===== config.mk =====
export PLATFORM = ihp-sg13g2
export DESIGN_NAME = moore_seq_det
export DESIGN_NICKNAME = d
export VERILOG_FILES = /design/src/rtl/seq_det_pkg.sv /design/src/rtl/seq_match_counter.sv /design/src/rtl/moore_seq_det.sv
export SDC_FILE = /design/constraint.sdc
export NUM_CORES = 1
export LEC_CHECK = 0
export BUFFER_PORTS_ARGS = -buffer_cell sg13g2_buf_2
export CORE_AREA = 18 18 81 84
export DETAILED_ROUTE_END_ITERATION = 7
export DIE_AREA = 0 0 99 102
export SLEW_MARGIN = 10
export SYNTH_ARGS = -nofsm -noshare
export SYNTH_HDL_FRONTEND = slang
export SYNTH_SLANG_ARGS = --single-unit

===== constraint.sdc =====
create_clock -name clk -period 0.8 [get_ports clk]
set_clock_uncertainty 0.15 [all_clocks]
set_input_delay 0.08 -clock clk [delete_from_list [all_inputs] [get_ports clk]]
set_output_delay 0.08 -clock clk [all_outputs]
set_load 0.05 [all_outputs]

===== src/rtl/seq_det_pkg.sv =====
// Shared types and elaboration-time helpers for the parametrised sequence detector.
// The helpers build the KMP transition table; they are not meant for runtime logic.
package seq_det_pkg;

  localparam int MAX_PAT_W = 16;

  typedef logic [MAX_PAT_W-1:0] pat_t;

  function automatic int sw_of(input int w);
    return $clog2(w + 1);
  endfunction

  // Longest proper prefix of the pattern that is also a suffix of it.
  function automatic int border_len(input pat_t pattern, input int w);
    int  best;
    bit  ok;
    best = 0;
    for (int k = 1; k < w; k++) begin
      ok = 1'b1;
      for (int j = 0; j < k; j++) begin
        if (pattern[w-1-j] != pattern[k-1-j]) ok = 1'b0;
      end
      if (ok) best = k;
    end
    return best;
  endfunction

  // Matched prefix of length `state` (state < w) extended by bit b; returns the
  // longest pattern prefix that is a suffix of that string.
  function automatic int next_state(input pat_t pattern, input int w,
                                    input int state, input logic b);
    int   best;
    int   len;
    int   pos;
    bit   ok;
    logic sb;
    best = 0;
    len  = state + 1;
    for (int k = 1; k <= len; k++) begin
      if (k <= w) begin
        ok = 1'b1;
        for (int j = 0; j < k; j++) begin
          pos = len - k + j;
          sb  = (pos == state) ? b : pattern[w-1-pos];
          if (sb != pattern[w-1-j]) ok = 1'b0;
        end
        if (ok) best = k;
      end
    end
    return best;
  endfunction

endpackage


===== src/rtl/seq_match_counter.sv =====
// Saturating match counter with synchronous clear; clear wins over increment.
module seq_match_counter #(
  parameter int CNT_W = 8
) (
  input  logic             clk,
  input  logic             rst,
  input  logic             clr_i,
  input  logic             inc_i,
  output logic [CNT_W-1:0] cnt_o
);

  logic [CNT_W-1:0] cnt_q, cnt_d;

  always_comb begin
    cnt_d = cnt_q;
    if (clr_i) begin
      cnt_d = '0;
    end else if (inc_i && (cnt_q != {CNT_W{1'b1}})) begin
      cnt_d = cnt_q + CNT_W'(1);
    end
  end

  always_ff @(posedge clk or posedge rst) begin
    if (rst) cnt_q <= '0;
    else     cnt_q <= cnt_d;
  end

  assign cnt_o = cnt_q;

endmodule


===== src/rtl/moore_seq_det.sv =====
// Moore serial pattern detector driven by an elaboration-time KMP transition table.
// Define SEQDET_COUNT_EN to build the saturating match counter (else match_cnt is 0).
//
//   state      | meaning
//   0          | no pattern bits matched
//   1..PAT_W-1 | that many leading pattern bits matched
//   PAT_W      | full match, zout asserted
module moore_seq_det
  import seq_det_pkg::*;
#(
  parameter int   PAT_W   = 4,
  parameter pat_t PATTERN = 16'b1011,
  parameter int   OVERLAP = 1,
  parameter int   CNT_W   = 8
) (
  input  logic             clk,
  input  logic             rst,
  input  logic             en,
  input  logic             xin,
  input  logic             clr_cnt,
  output logic             zout,
  output logic [CNT_W-1:0] match_cnt
);

  localparam int            SW     = sw_of(PAT_W);
  localparam int            NS     = 2 ** SW;
  localparam int            BORDER = border_len(PATTERN, PAT_W);
  localparam logic [SW-1:0] S_FULL = SW'(PAT_W);

  logic [SW-1:0] ps_q, ps_d;
  logic [SW-1:0] nxt0 [NS];
  logic [SW-1:0] nxt1 [NS];
  logic          hit;

  // Encodings above PAT_W are unreachable; they fall back to delta(0, xin).
  for (genvar s = 0; s < NS; s++) begin : g_state
    localparam int SRC = (s > PAT_W)  ? 0 :
                         (s == PAT_W) ? ((OVERLAP != 0) ? BORDER : 0) : s;
    localparam int N0  = next_state(PATTERN, PAT_W, SRC, 1'b0);
    localparam int N1  = next_state(PATTERN, PAT_W, SRC, 1'b1);
    assign nxt0[s] = SW'(N0);
    assign nxt1[s] = SW'(N1);
  end

  always_comb begin
    ps_d = ps_q;
    if (en) ps_d = xin ? nxt1[ps_q] : nxt0[ps_q];
  end

  always_ff @(posedge clk or posedge rst) begin
    if (rst) ps_q <= '0;
    else     ps_q <= ps_d;
  end

  assign zout = (ps_q == S_FULL);
  assign hit  = en && (ps_d == S_FULL);

`ifdef SEQDET_COUNT_EN
  seq_match_counter #(.CNT_W(CNT_W)) u_cnt (
    .clk   (clk),
    .rst   (rst),
    .clr_i (clr_cnt),
    .inc_i (hit),
    .cnt_o (match_cnt)
  );
`else
  logic unused_cnt_in;
  assign unused_cnt_in = ^{clr_cnt, hit};
  assign match_cnt     = '0;
`endif

endmodule

===== ihp-sg13g2_excerpts/config.mk =====
# From ihp-sg13g2/config.mk (excerpt)
# The design's config.mk overrides what is set with ?=.
export DONT_USE_CELLS += \
sg13g2_lgcp_1 \
sg13g2_sighold \
sg13g2_slgcp_1 \
sg13g2_dfrbp_2
export CORE_MARGIN ?= 17.5
export PLACE_DENSITY ?= 0.65
export MIN_ROUTING_LAYER    ?= Metal2
export MAX_ROUTING_LAYER    ?= Metal5

===== ihp-sg13g2_excerpts/tech.lef =====
# From ihp-sg13g2/lef/sg13g2_tech.lef (excerpt)
LAYER Metal1
  TYPE ROUTING ;
  DIRECTION HORIZONTAL ;
  PITCH 0.42 ;
  WIDTH 0.16 ;
END Metal1
LAYER Metal2
  TYPE ROUTING ;
  DIRECTION VERTICAL ;
  PITCH 0.48 ;
  WIDTH 0.20 ;
END Metal2
LAYER Metal3
  TYPE ROUTING ;
  DIRECTION HORIZONTAL ;
  PITCH 0.42 ;
  WIDTH 0.20 ;
END Metal3
LAYER Metal4
  TYPE ROUTING ;
  DIRECTION VERTICAL ;
  PITCH 0.48 ;
  WIDTH 0.20 ;
END Metal4
LAYER Metal5
  TYPE ROUTING ;
  DIRECTION HORIZONTAL ;
  PITCH 0.42 ;
  WIDTH 0.20 ;
END Metal5
# From ihp-sg13g2/lef/sg13g2_stdcell.lef (excerpt)
SITE CoreSite
  CLASS CORE ;
  SIZE 0.48 BY 3.78 ;
END CoreSite

===== ihp-sg13g2_excerpts/setRC.tcl =====
# From ihp-sg13g2/setRC.tcl (excerpt)
# Resistance in kohm and capacitance in pF, per um of wire. Final timing uses extracted values instead.
set_layer_rc -layer Metal2 -resistance 2.53519E-03 -capacitance 1.69121E-04
set_layer_rc -layer Metal3 -resistance 1.54329E-03 -capacitance 1.82832E-04
set_layer_rc -layer Metal4 -resistance 6.31424E-04 -capacitance 1.66454E-04
set_layer_rc -layer Metal5 -resistance 6.84051E-04 -capacitance 8.57431E-05
set_wire_rc -signal -resistance 2.07259E-03 -capacitance 1.73072E-04
set_wire_rc -clock -resistance 2.48603E-03 -capacitance 1.44812E-04

===== ihp-sg13g2_excerpts/cells.lib =====
/* Parts of the Liberty data used for synthesis and timing (excerpt, values as in the source).
   Cells: for some kinds of gate, the type with the most total area after synthesis of run 1. It
   also covers part of the worst setup path after layout of run 1. Some of that path's arcs have
   their delay table, with only the index points near the path's slews and loads. Other cells,
   attributes and tables are omitted. */
/* ihp-sg13g2/lib/sg13g2_stdcell_typ_1p20V_25C.lib */
library (sg13g2_stdcell_typ_1p20V_25C) {
  delay_model : table_lookup;
  capacitive_load_unit (1,pf);
  leakage_power_unit : "1pW";
  time_unit : "1ns";
  voltage_unit : "1V";
  nom_temperature : 25;
  nom_voltage : 1.2;
  operating_conditions (sg13g2_stdcell_typ_1p20V_25C) {
    process : 1;
    temperature : 25;
    voltage : 1.2;
  }
  lu_table_template (TIMING_DELAY_7x7ds1) {
    variable_1 : input_net_transition;
    variable_2 : total_output_net_capacitance;
  }
  cell (sg13g2_a22oi_1) {
    area : 10.8486;
    cell_leakage_power : 138.865;
    pin (Y) {
      direction : "output";
      function : "!((A1*A2)+(B1*B2))";
    }
    pin (A1) {
      direction : "input";
      capacitance : 0.00310361;
    }
    pin (A2) {
      direction : "input";
      capacitance : 0.00309569;
    }
    pin (B1) {
      direction : "input";
      capacitance : 0.00303787;
    }
    pin (B2) {
      direction : "input";
      capacitance : 0.00301539;
    }
  }
  cell (sg13g2_buf_1) {
    area : 7.2576;
    cell_leakage_power : 110.317;
    pin (X) {
      direction : "output";
      function : "A";
    }
    pin (A) {
      direction : "input";
      capacitance : 0.00226339;
    }
  }
  cell (sg13g2_buf_8) {
    area : 23.5872;
    pin (X) {
      direction : "output";
      function : "A";
      timing () {
        related_pin : "A";
        timing_sense : positive_unate;
        timing_type : combinational;
        cell_rise (TIMING_DELAY_7x7ds1) {
          index_1 ("0.0186, 0.0966");
          index_2 ("0.001, 0.1872");
          values ( \
            "0.0558704, 0.128711", \
            "0.0936785, 0.167695" \
          );
        }
      }
    }
    pin (A) {
      direction : "input";
      capacitance : 0.00856578;
    }
  }
  cell (sg13g2_dfrbpq_1) {
    area : 48.9888;
    cell_leakage_power : 510.516;
    pin (Q) {
      direction : "output";
      function : "IQ";
    }
    pin (CLK) {
      direction : "input";
      capacitance : 0.00276968;
    }
    pin (D) {
      direction : "input";
      capacitance : 0.00141962;
    }
    pin (RESET_B) {
      direction : "input";
      capacitance : 0.00508666;
    }
    ff (IQ,IQN) {
      clear : "RESET_B'";
      clocked_on : "CLK";
      next_state : "D";
    }
  }
  cell (sg13g2_dfrbpq_2) {
    area : 50.8032;
    pin (Q) {
      direction : "output";
      function : "IQ";
      timing () {
        related_pin : "CLK";
        timing_sense : non_unate;
        timing_type : rising_edge;
        cell_rise (TIMING_DELAY_7x7ds1) {
          index_1 ("0.0186, 0.0966");
          index_2 ("0.001, 0.0468");
          values ( \
            "0.167479, 0.239245", \
            "0.205028, 0.276785" \
          );
        }
      }
    }
    pin (CLK) {
      direction : "input";
      capacitance : 0.00277906;
    }
    pin (D) {
      direction : "input";
      capacitance : 0.00142328;
    }
    pin (RESET_B) {
      direction : "input";
      capacitance : 0.00513072;
    }
    ff (IQ,IQN) {
      clear : "RESET_B'";
      clocked_on : "CLK";
      next_state : "D";
    }
  }
  cell (sg13g2_inv_1) {
    area : 5.4432;
    cell_leakage_power : 63.0032;
    pin (Y) {
      direction : "output";
      function : "!(A)";
    }
    pin (A) {
      direction : "input";
      capacitance : 0.00286745;
    }
  }
  cell (sg13g2_nor2b_1) {
    area : 9.072;
    cell_leakage_power : 130.258;
    pin (Y) {
      direction : "output";
      function : "!(A+!B_N)";
    }
    pin (A) {
      direction : "input";
      capacitance : 0.00292348;
    }
    pin (B_N) {
      direction : "input";
      capacitance : 0.00226593;
    }
  }
  cell (sg13g2_nor2b_2) {
    area : 12.7008;
    pin (Y) {
      direction : "output";
      function : "!(A+!B_N)";
      timing () {
        related_pin : "B_N";
        timing_sense : positive_unate;
        timing_type : combinational;
        cell_rise (TIMING_DELAY_7x7ds1) {
          index_1 ("0.0186, 0.0966");
          index_2 ("0.001, 0.0468");
          values ( \
            "0.0785573, 0.213982", \
            "0.116584, 0.252127" \
          );
        }
      }
    }
    pin (A) {
      direction : "input";
      capacitance : 0.00567165;
    }
    pin (B_N) {
      direction : "input";
      capacitance : 0.00268047;
    }
  }
}

Word level (Yosys, flattened, before mapping)
Memories as Yosys holds them, arrays and structs flattened.
Index checks and enable logic that the tools add are counted.
- $lt $le $gt $ge: 1
- equality and inequality tests: 1
- mux-type cells: 5
- bitwise gates (word level): 1
- operators by type and width (cell ; count):
    $mux W3 ; 5
    $ge A4 B4 Y1 const B ; 1
    $not A3 Y4 ; 1
    $eq A3 B3 Y1 const B ; 1
- register bits: 3
- ROM bits: 48
- input bits: 5
- logic and storage cells: 11
- memories: 2
- memories (name ; words ; width ; rd ports ; clocked after memory_dff ; wr ports ; RTL line ; RTL):
    (name not given) ; 8 ; 3 ; 1 ; 0 ; 0 ; moore_seq_det.sv:47 ; if (en) ps_d = xin ? nxt1[ps_q] : nxt0[ps_q];
    (name not given) ; 8 ; 3 ; 1 ; 0 ; 0 ; moore_seq_det.sv:47 ;

Depth between registers and ports, before layout
Gate-level depths: netlist of run 1.
- depth after elaboration: 5
- depth in mapped cells: 3
- mapped depth without buffers: 3

Least setup slack after synthesis of run 1
No wires, ideal clock.
- path type: reg2out
- start point: register ps_q[2]
- end point: output port zout
- arrival time: 0.669 ns
- required time: 0.570 ns
- path slack: -0.099 ns
- stages on the path, launching flop included: 3
- path buffers: 0
- cell sequence: dfrbpq_1 > nor2b_1 > nor2b_1
- word-level cells in the longest chain between the ends: 1
- RTL lines (what ; RTL line ; RTL):
    start, declared ; moore_seq_det.sv:30 ; logic [SW-1:0] ps_q, ps_d;
    start signal, assigned ; moore_seq_det.sv:52 ; else ps_q <= ps_d;
    $eq A3 B3 Y1 ; moore_seq_det.sv:55 ; assign zout = (ps_q == S_FULL);
    end, declared ; moore_seq_det.sv:21 ; output logic zout,
Every way passes these cells.

Worst setup path after layout of run 1
Ends and elaborated chain as after synthesis.

Cells and area after synthesis of run 1, for the excerpt's cell types
- instances and area (cell ; count ; area (µm²)):
    dfrbpq_1 ; 3 ; 147.0
    buf_1 ; 8 ; 58.1
    nor2b_1 ; 3 ; 27.2
    inv_1 ; 4 ; 21.8
    a22oi_1 ; 2 ; 21.7
    nor2b_2 ; 1 ; 12.7
    other types (6) ; 7 ; 70.8
    total ; 28 ; 359.2

Slew, load and delay along the final worst setup path of run 1
With extracted wires. A load is pins plus wire; the timer also models wire resistance, so a delay can differ from the table's value at that load.
- path type: reg2out
- clock arrival at the launching flip-flop: 0.1326 ns
- arcs (cell ; timing arc ; edges ; wire delay to the input (ns) ; slew at the input (ns) ; fanout ; load capacitance (pF) ; cell delay (ns) ; arrival at the output (ns)):
    dfrbpq_2 ; CLK to Q ; rise to rise ; 0.0000 ; 0.0288 ; 2 ; 0.0085 ; 0.1840 ; 0.3167
    nor2b_2 ; B_N to Y ; rise to rise ; 0.0001 ; 0.0321 ; 2 ; 0.0076 ; 0.1046 ; 0.4214
    nor2b_2 ; B_N to Y ; rise to rise ; 0.0000 ; 0.0531 ; 1 ; 0.0119 ; 0.1276 ; 0.5491
    buf_8 ; A to X ; rise to rise ; 0.0002 ; 0.0689 ; 1 ; 0.0576 ; 0.1019 ; 0.6512
- arrival time: 0.6527 ns
- required time: 0.5700 ns
- path slack: -0.0827 ns

==> flow_summary.yaml, run 1 <==
pwr:
  powerDensity_nw_per_um2: 1010
  total_leakage_power_nw: 219
  vdd_drop_max_mv: 0.570
  design_power_total_mw: 0.521
worst_setup_path:
  rrSetupSlack_ns: -0.06
  reg2reg_from: "ps_q[2]"
  cp_data_required_time_ns: 0.57
  endpoint: "zout"
  setup.worst_path.class: "reg2out"
  setup.worst_path.start_class: "flip-flop"
  r2r_cell_count: 5
  crit_path_end_kind: "primary output"
  endpoint_of_the_most_critical_register_to_register_path: "ps_q[0]"
  worst-endpoint-arrival_ns: 0.65
  worst_setup_path_startpoint: "ps_q[2]"
  maximum_fanout_along_the_worst_path: 2
sta:
  period_minus_slack_ns: 0.883
  postLayoutSetupSlackWorst_ns: -0.0827
  worstMarginPinSlew_ns: 0.0903
  slew_viol_final: 0
  slew_headroom_pct: 96.4
  final-setup-viol-count: 4
  pins_over_their_fanout_limit: 0
  finalHoldViolations: 0
  setup_repair_after_global_routing_missed_its_margin: "yes"
  maxClockFrequency_mhz: 1130
  min_period_over_period_pct: 110
grt:
  overflow: 0
  grt_util_all_layers_pct: 1.43
  via_count_of_the_first_global_routing_pass: 207
  initial_antenna_violation_count: 0
  grt_pass1_wl_um: 1370
  maximum_number_of_pins_on_one_net_before_global_route_repair: 5
placement:
  pre_cts_slack_ns: -0.0218
  port-buffer-count: 4
  gpl.final_weighted_congestion: 0.472
  place.detailed.hpwl_um: 579
  post_dp_cell_area_um2: 399
cts:
  clock_sink_count: 3
  cts_inserted_buffers: 3
  clockRootBuffer: "buf_2"
  cts_max_level: 1
  tritoncts: "done"
  reg_clk_slew_reported_paths_ns: 0.03
  max-clock-path-buffers: 2
  clk-insertion-delay-late_ns: 0.13
routing:
  via_count: 179
  initialDrtViolationCount: 7
  wl_metal4_um: 0
  route.metal3.wl_um: 321
  route.detailed.drc: 0
  detail_route.wirelength_um: 840
  drt_pre_antenna_iters: 3
  wl_per_cell_um: 21.0
  wl_metal2_um: 519
  routed_via_density: 4.48
  final_antenna_net_count: 0
synth:
  dominantRegCellSynth: "dfrbpq_1"
  postSynthRegisterBits: 3
  synthTopCellsByArea: "dfrbpq_1 (41%), buf_1 (16%), nor2b_1 (7.6%)"
  synthDominantAreaCellType: "dfrbpq_1"
  synth.avg_cell_area_um2: 12.8
  synth.most_common_cell: "buf_1"
  yosysWarnings: 1
  post-synth-top-area-fraction_pct: 40.9
  synth_cells: 28
  ys_top_cells_by_count: "buf_1 (8), inv_1 (4), dfrbpq_1 (3), nor2b_1 (3)"
  yosys.cell_types.count: 12
  ys_seq_area_share_pct: 40.9
  post_synth_instance_area_um2: 359
floorplanning:
  initial_standard_cell_utilization_of_the_core_pct: 8.96
  tap_cells: 0
  floorplan.die.height_um: 102
  die_width_um: 99
  top_level_ports: 14
  die_area_um2: 10100
  std_cell_rows: 17
  design.core.area_um2: 4010
cells_and_area:
  regMostFlops: "ps_q"
  finalInstanceArea_um2: 513
  antenna_cells_inserted: 0
  filler_cell_count: 311
  layout-drive-gt1-share_pct: 35.0
  nets: 46
  synthToLayoutAreaGrowth_pct: 42.9
  largest_register_ff_count: 3
  largest_registers_in_the_final_layout: "ps_q x3"
run_status:
  violations: "setup timing"
  run_status: "finished, violations left"
job:
  maxCapViolCount: 0
worst_hold_path:
  hold_path_class: "in2reg"
[worst min path at each step]
stage / from / endpoint / slack [ns] / cells past startpoint
floorplan: en / ps_q[2] / 0.01 / 1
global placement: en / ps_q[2] / 0.12 / 2
detailed placement: en / ps_q[2] / 0.11 / 2
CTS: en / ps_q[0] / 0.02 / 2
global route: en / ps_q[0] / 0.02 / 2
finish: en / ps_q[0] / 0.02 / 2
[cell families (layout without fill, tap and decap cells)]
family	after synthesis	in the layout	share of synthesized area [%]
other	1	8	2.02
and+or+nand+nor	6	6	16.2
muxes	1	1	5.05
buffers and inverters	12	17	22.2
DFF	3	3	40.9
AOI/OAI and AO/OA	5	5	13.6
[metrics by stage]
stage                     setup TNS (ns)  util [%]  hold slack (ns)  std cells
after global routing              -0.466      12.8           0.0150         40
final                             -0.200      12.8           0.0222         40
after detailed placement         -0.0218      9.95            0.113         32
after global placement           -0.0165      9.95            0.116         32
after floorplan                        0         -           0.0111         35
after CTS                         -0.115      12.2           0.0192         40
[placed cells by master (no fill, tap or decap)]
cell type,count
a21oi_2,1
a22oi_1,2
nor2b_1,1
and2_1,1
nor2b_2,3
o21ai_1,2
mux2_1,1
tielo,8
buf_2,6
buf_8,2
dlygate4sd3_1,1
nand3_1,1
buf_1,3
dfrbpq_2,2
inv_1,5
dfrbpq_1,1
[per-layer routing]
metal	GRT usage, %	up-vias	part of all wire (%)
Metal1	-	99	-
Metal2	3.95	80	62
Metal3	1.97	0	38
Metal4	0	0	0
Metal5	0	-	0
[critical path: stages (launching register included)]
cell,delay (ns)
dfrbpq_2,0.18
nor2b_2,0.10
nor2b_2,0.13
buf_8,0.10
[power by group]
group | switching [mW] | internal (mW)
Combinational | 0.0796 | 0.0569
Sequential | 0.0166 | 0.244
Clock | 0.0473 | 0.0768
Total | 0.143 | 0.377
[timing repair]
action / 4_1_cts / 5_1_grt
setup buffers: 3 / 1
pin swaps: 0 / 5
setup endpoints to repair: 1 / 4
gates resized for setup: 4 / 4
endpoints found under the hold margin: 1 / 0
hold buffers: 1 / 0
[final cells by class]
cell class	count	area, um^2	area share [%]
multi-input cells	12	138	26.9
flip-flops and latches	3	151	29.3
tie cells	8	58.1	11.3
clock buffers	3	27.2	5.30
repair buffers	9	112	21.9
inverters	4	21.8	4.24
clock inverters	1	5.44	1.06
Power figures use the tool's default switching activity.
==> run 2: changes to the inputs <==
--- a/config.mk
+++ b/config.mk
@@ -5,6 +5,7 @@
 export SDC_FILE = /design/constraint.sdc
 export NUM_CORES = 1
 export LEC_CHECK = 0
+export ABC_AREA = 1
 export BUFFER_PORTS_ARGS = -buffer_cell sg13g2_buf_2
 export CORE_AREA = 18 18 81 84
 export DETAILED_ROUTE_END_ITERATION = 7
==> run 2 against run 1 <==
  * The run still ends with setup timing unresolved
  * Critical path type unchanged
  * First-iteration DRC count grew to 5.4 times the previous value
  * Critical endpoint unchanged
  * Sequential power down 10%
  * Highest routed layer is now Metal4
  * Clock power hardly changed
  * Sequential share of layout area up 0.78 points
  * Core utilization fell by 0.18 points
  * Power shrank 12%
  * Via count is 11% higher
  * Register-to-register slack better by 0.05 ns
  * Wire length shrank 0.12%
  * Critical path depth grew 1
  * Largest cell class unchanged
  * Sequential cell count unchanged
==> flow_summary.yaml, run 2 <==
sta:
  pins_over_their_fanout_limit: 0
  finalHoldViolations: 0
  setup_repair_after_global_routing_missed_its_margin: "yes"
  maxClockFrequency_mhz: 1200
  min_period_over_period_pct: 104
  final-setup-viol-count: 2
  worst_hold_slack_ns: 0.0183
  worstMarginPinSlew_ns: 0.100
  postLayoutSetupSlackWorst_ns: -0.0358
  period_minus_slack_ns: 0.836
  slew_headroom_pct: 96.0
  setup_tns_ns: -0.0462
  slew_viol_final: 0
routing:
  initialDrtViolationCount: 38
  routed_via_density: 4.30
  via_count: 198
  final_antenna_net_count: 0
  wl_per_cell_um: 18.2
  detail_route.wirelength_um: 839
  drt_pre_antenna_iters: 4
  route.detailed.drc: 0
synth:
  dominantRegCellSynth: "dfrbpq_1"
  yosysWarnings: 1
  synth.avg_cell_area_um2: 11.2
  ys_seq_area_share_pct: 38.8
  post_synth_instance_area_um2: 379
  synthTopCellsByArea: "dfrbpq_1 (39%), nand2_1 (17%), buf_1 (15%)"
  synth_cells: 34
  synthDominantAreaCellType: "dfrbpq_1"
  synth.most_common_cell: "nand2_1"
  yosys.cell_types.count: 11
  postSynthRegisterBits: 3
  post-synth-top-area-fraction_pct: 38.8
  ys_top_cells_by_count: "nand2_1 (9), buf_1 (8), dfrbpq_1 (3), inv_1 (3)"
cts:
  clockRootBuffer: "buf_2"
  cts_inserted_buffers: 3
  cts_max_level: 1
  max-clock-path-buffers: 2
  clk-insertion-delay-late_ns: 0.13
  tritoncts: "done"
  clock_sink_count: 3
  reg_clk_slew_reported_paths_ns: 0.03
grt:
  maximum_number_of_pins_on_one_net_before_global_route_repair: 5
  initial_antenna_violation_count: 0
  grt_util_all_layers_pct: 1.13
  overflow: 0
  grt_pass1_wl_um: 1090
  via_count_of_the_first_global_routing_pass: 183
pwr:
  vdd_drop_max_mv: 2.89
  powerDensity_nw_per_um2: 904
  total_leakage_power_nw: 218
  design_power_total_mw: 0.458
floorplanning:
  floorplan.die.height_um: 102
  initial_standard_cell_utilization_of_the_core_pct: 9.46
  die_width_um: 99
  design.core.area_um2: 4010
  std_cell_rows: 17
  top_level_ports: 14
  die_area_um2: 10100
  tap_cells: 0
placement:
  post_dp_cell_area_um2: 408
  gpl.final_weighted_congestion: 0.489
  place.detailed.hpwl_um: 641
  port-buffer-count: 4
worst_setup_path:
  worst-endpoint-arrival_ns: 0.61
  cp_slowest_stage_delay_ns: 0.19
  cp_top_family: "flip-flops"
  cp_cell_sequence: "inv_4, nand3_1, inv_1, buf_8"
  cp_data_required_time_ns: 0.57
  critPathSlowestCell: "dfrbpq_2"
  crit_path_end_kind: "primary output"
  r2r_cell_count: 6
  timing.critical_path.depth: 4
  maximum_fanout_along_the_worst_path: 2
  cp.buffers_inverters: 3
  setup.worst_path.start_class: "flip-flop"
  setup.worst_path.class: "reg2out"
run_status:
  run_status: "finished, violations left"
  violations: "setup timing"
cells_and_area:
  nets: 52
  commonest_non_fill_non_tap_cells_in_the_layout: "nand2_1 (9), tielo (8), buf_2 (6)"
  filler_cell_count: 316
  most_frequent_standard_cell_in_the_layout_excluding_fill_and_tap_cells: "nand2_1"
  regMostFlops: "ps_q"
  layout-drive-gt1-share_pct: 28.3
  largest_register_ff_count: 3
  largest_registers_in_the_final_layout: "ps_q x3"
  synthToLayoutAreaGrowth_pct: 33.5
  antenna_cells_inserted: 0
  finalInstanceArea_um2: 506
worst_hold_path:
  hold_path_depth: 4
  hold_path_class: "in2reg"
job:
  maxCapViolCount: 0
[run 2: cell types whose count changed after synthesis, moves of 2 or more]
cell     delta
a22oi_1     -2
inv_2       +2
nand2_1     +9
nor2_1      +2
nor2b_1     -3
[run 2: power by group]
| part | internal [mW] | switching [mW] | total [mW] |
|---|---|---|---|
| combinational | 0.0292 | 0.0694 | 0.0986 |
| clock | 0.0768 | 0.0478 | 0.125 |
| sequential | 0.226 | 0.00777 | 0.234 |
[run 2: worst paths after layout]
kind	endpoint	startpoint	slack, ns
min reg2reg	ps_q[2]	ps_q[2]	0.17
max reg2reg	ps_q[1]	ps_q[0]	-0.01
min in group asynchronous	ps_q[0]	rst	0.03
max	zout	ps_q[0]	-0.04
max in group asynchronous	ps_q[2]	rst	0.45
min	ps_q[1]	xin	0.02
[run 2: timing repair]
item	CTS	global route
endpoints found under the setup margin	1	4
hold buffers	1	0
gates resized for setup	5	0
setup buffers	2	2
endpoints found under the hold margin	1	0
pin swaps	2	1
[run 2: per-layer routing]
metal,global-route usage (%),up-vias,wire (um)
Metal2,3.34,84,449
Metal4,0,0,23
Metal1,-,109,-
Metal3,1.37,5,366
Metal5,0,-,0
[run 2: cell families after synthesis]
| kind of cell | share of synthesized area, % |
|---|---|
| buffers and inverters | 26.3 |
| other | 1.91 |
| AOI/OAI and AO/OA | 4.78 |
| and+or+nand+nor | 28.2 |
| DFF | 38.8 |
[run 2: layout make-up]
type,count,area (um^2),area share [%]
clock buffers,3,27.2,5.38
clock inverters,1,5.44,1.08
tie cells,8,58.1,11.5
multi-input cells,16,125,24.7
repair buffers,9,96.2,19.0
flip-flops and latches,3,152,30.1
inverters,6,41.7,8.24
[run 2: metrics by stage]
stage               worst slack [ns]  utilization, %  instances
global placement              0.0645            10.2         37
detailed placement            0.0359            10.2         37
CTS                          -0.0423            12.3         44
finish                       -0.0358            12.6         46
floorplan                     0.0838               -         41
global route                 -0.0746            12.6         46
[run 2: worst register-to-register path, delay by kind of cell (launching register included)]
family	cells	stage delay, ns
AND/OR/NAND/NOR	5	0.27
buffers and inverters	1	0.09
flip-flops	1	0.19
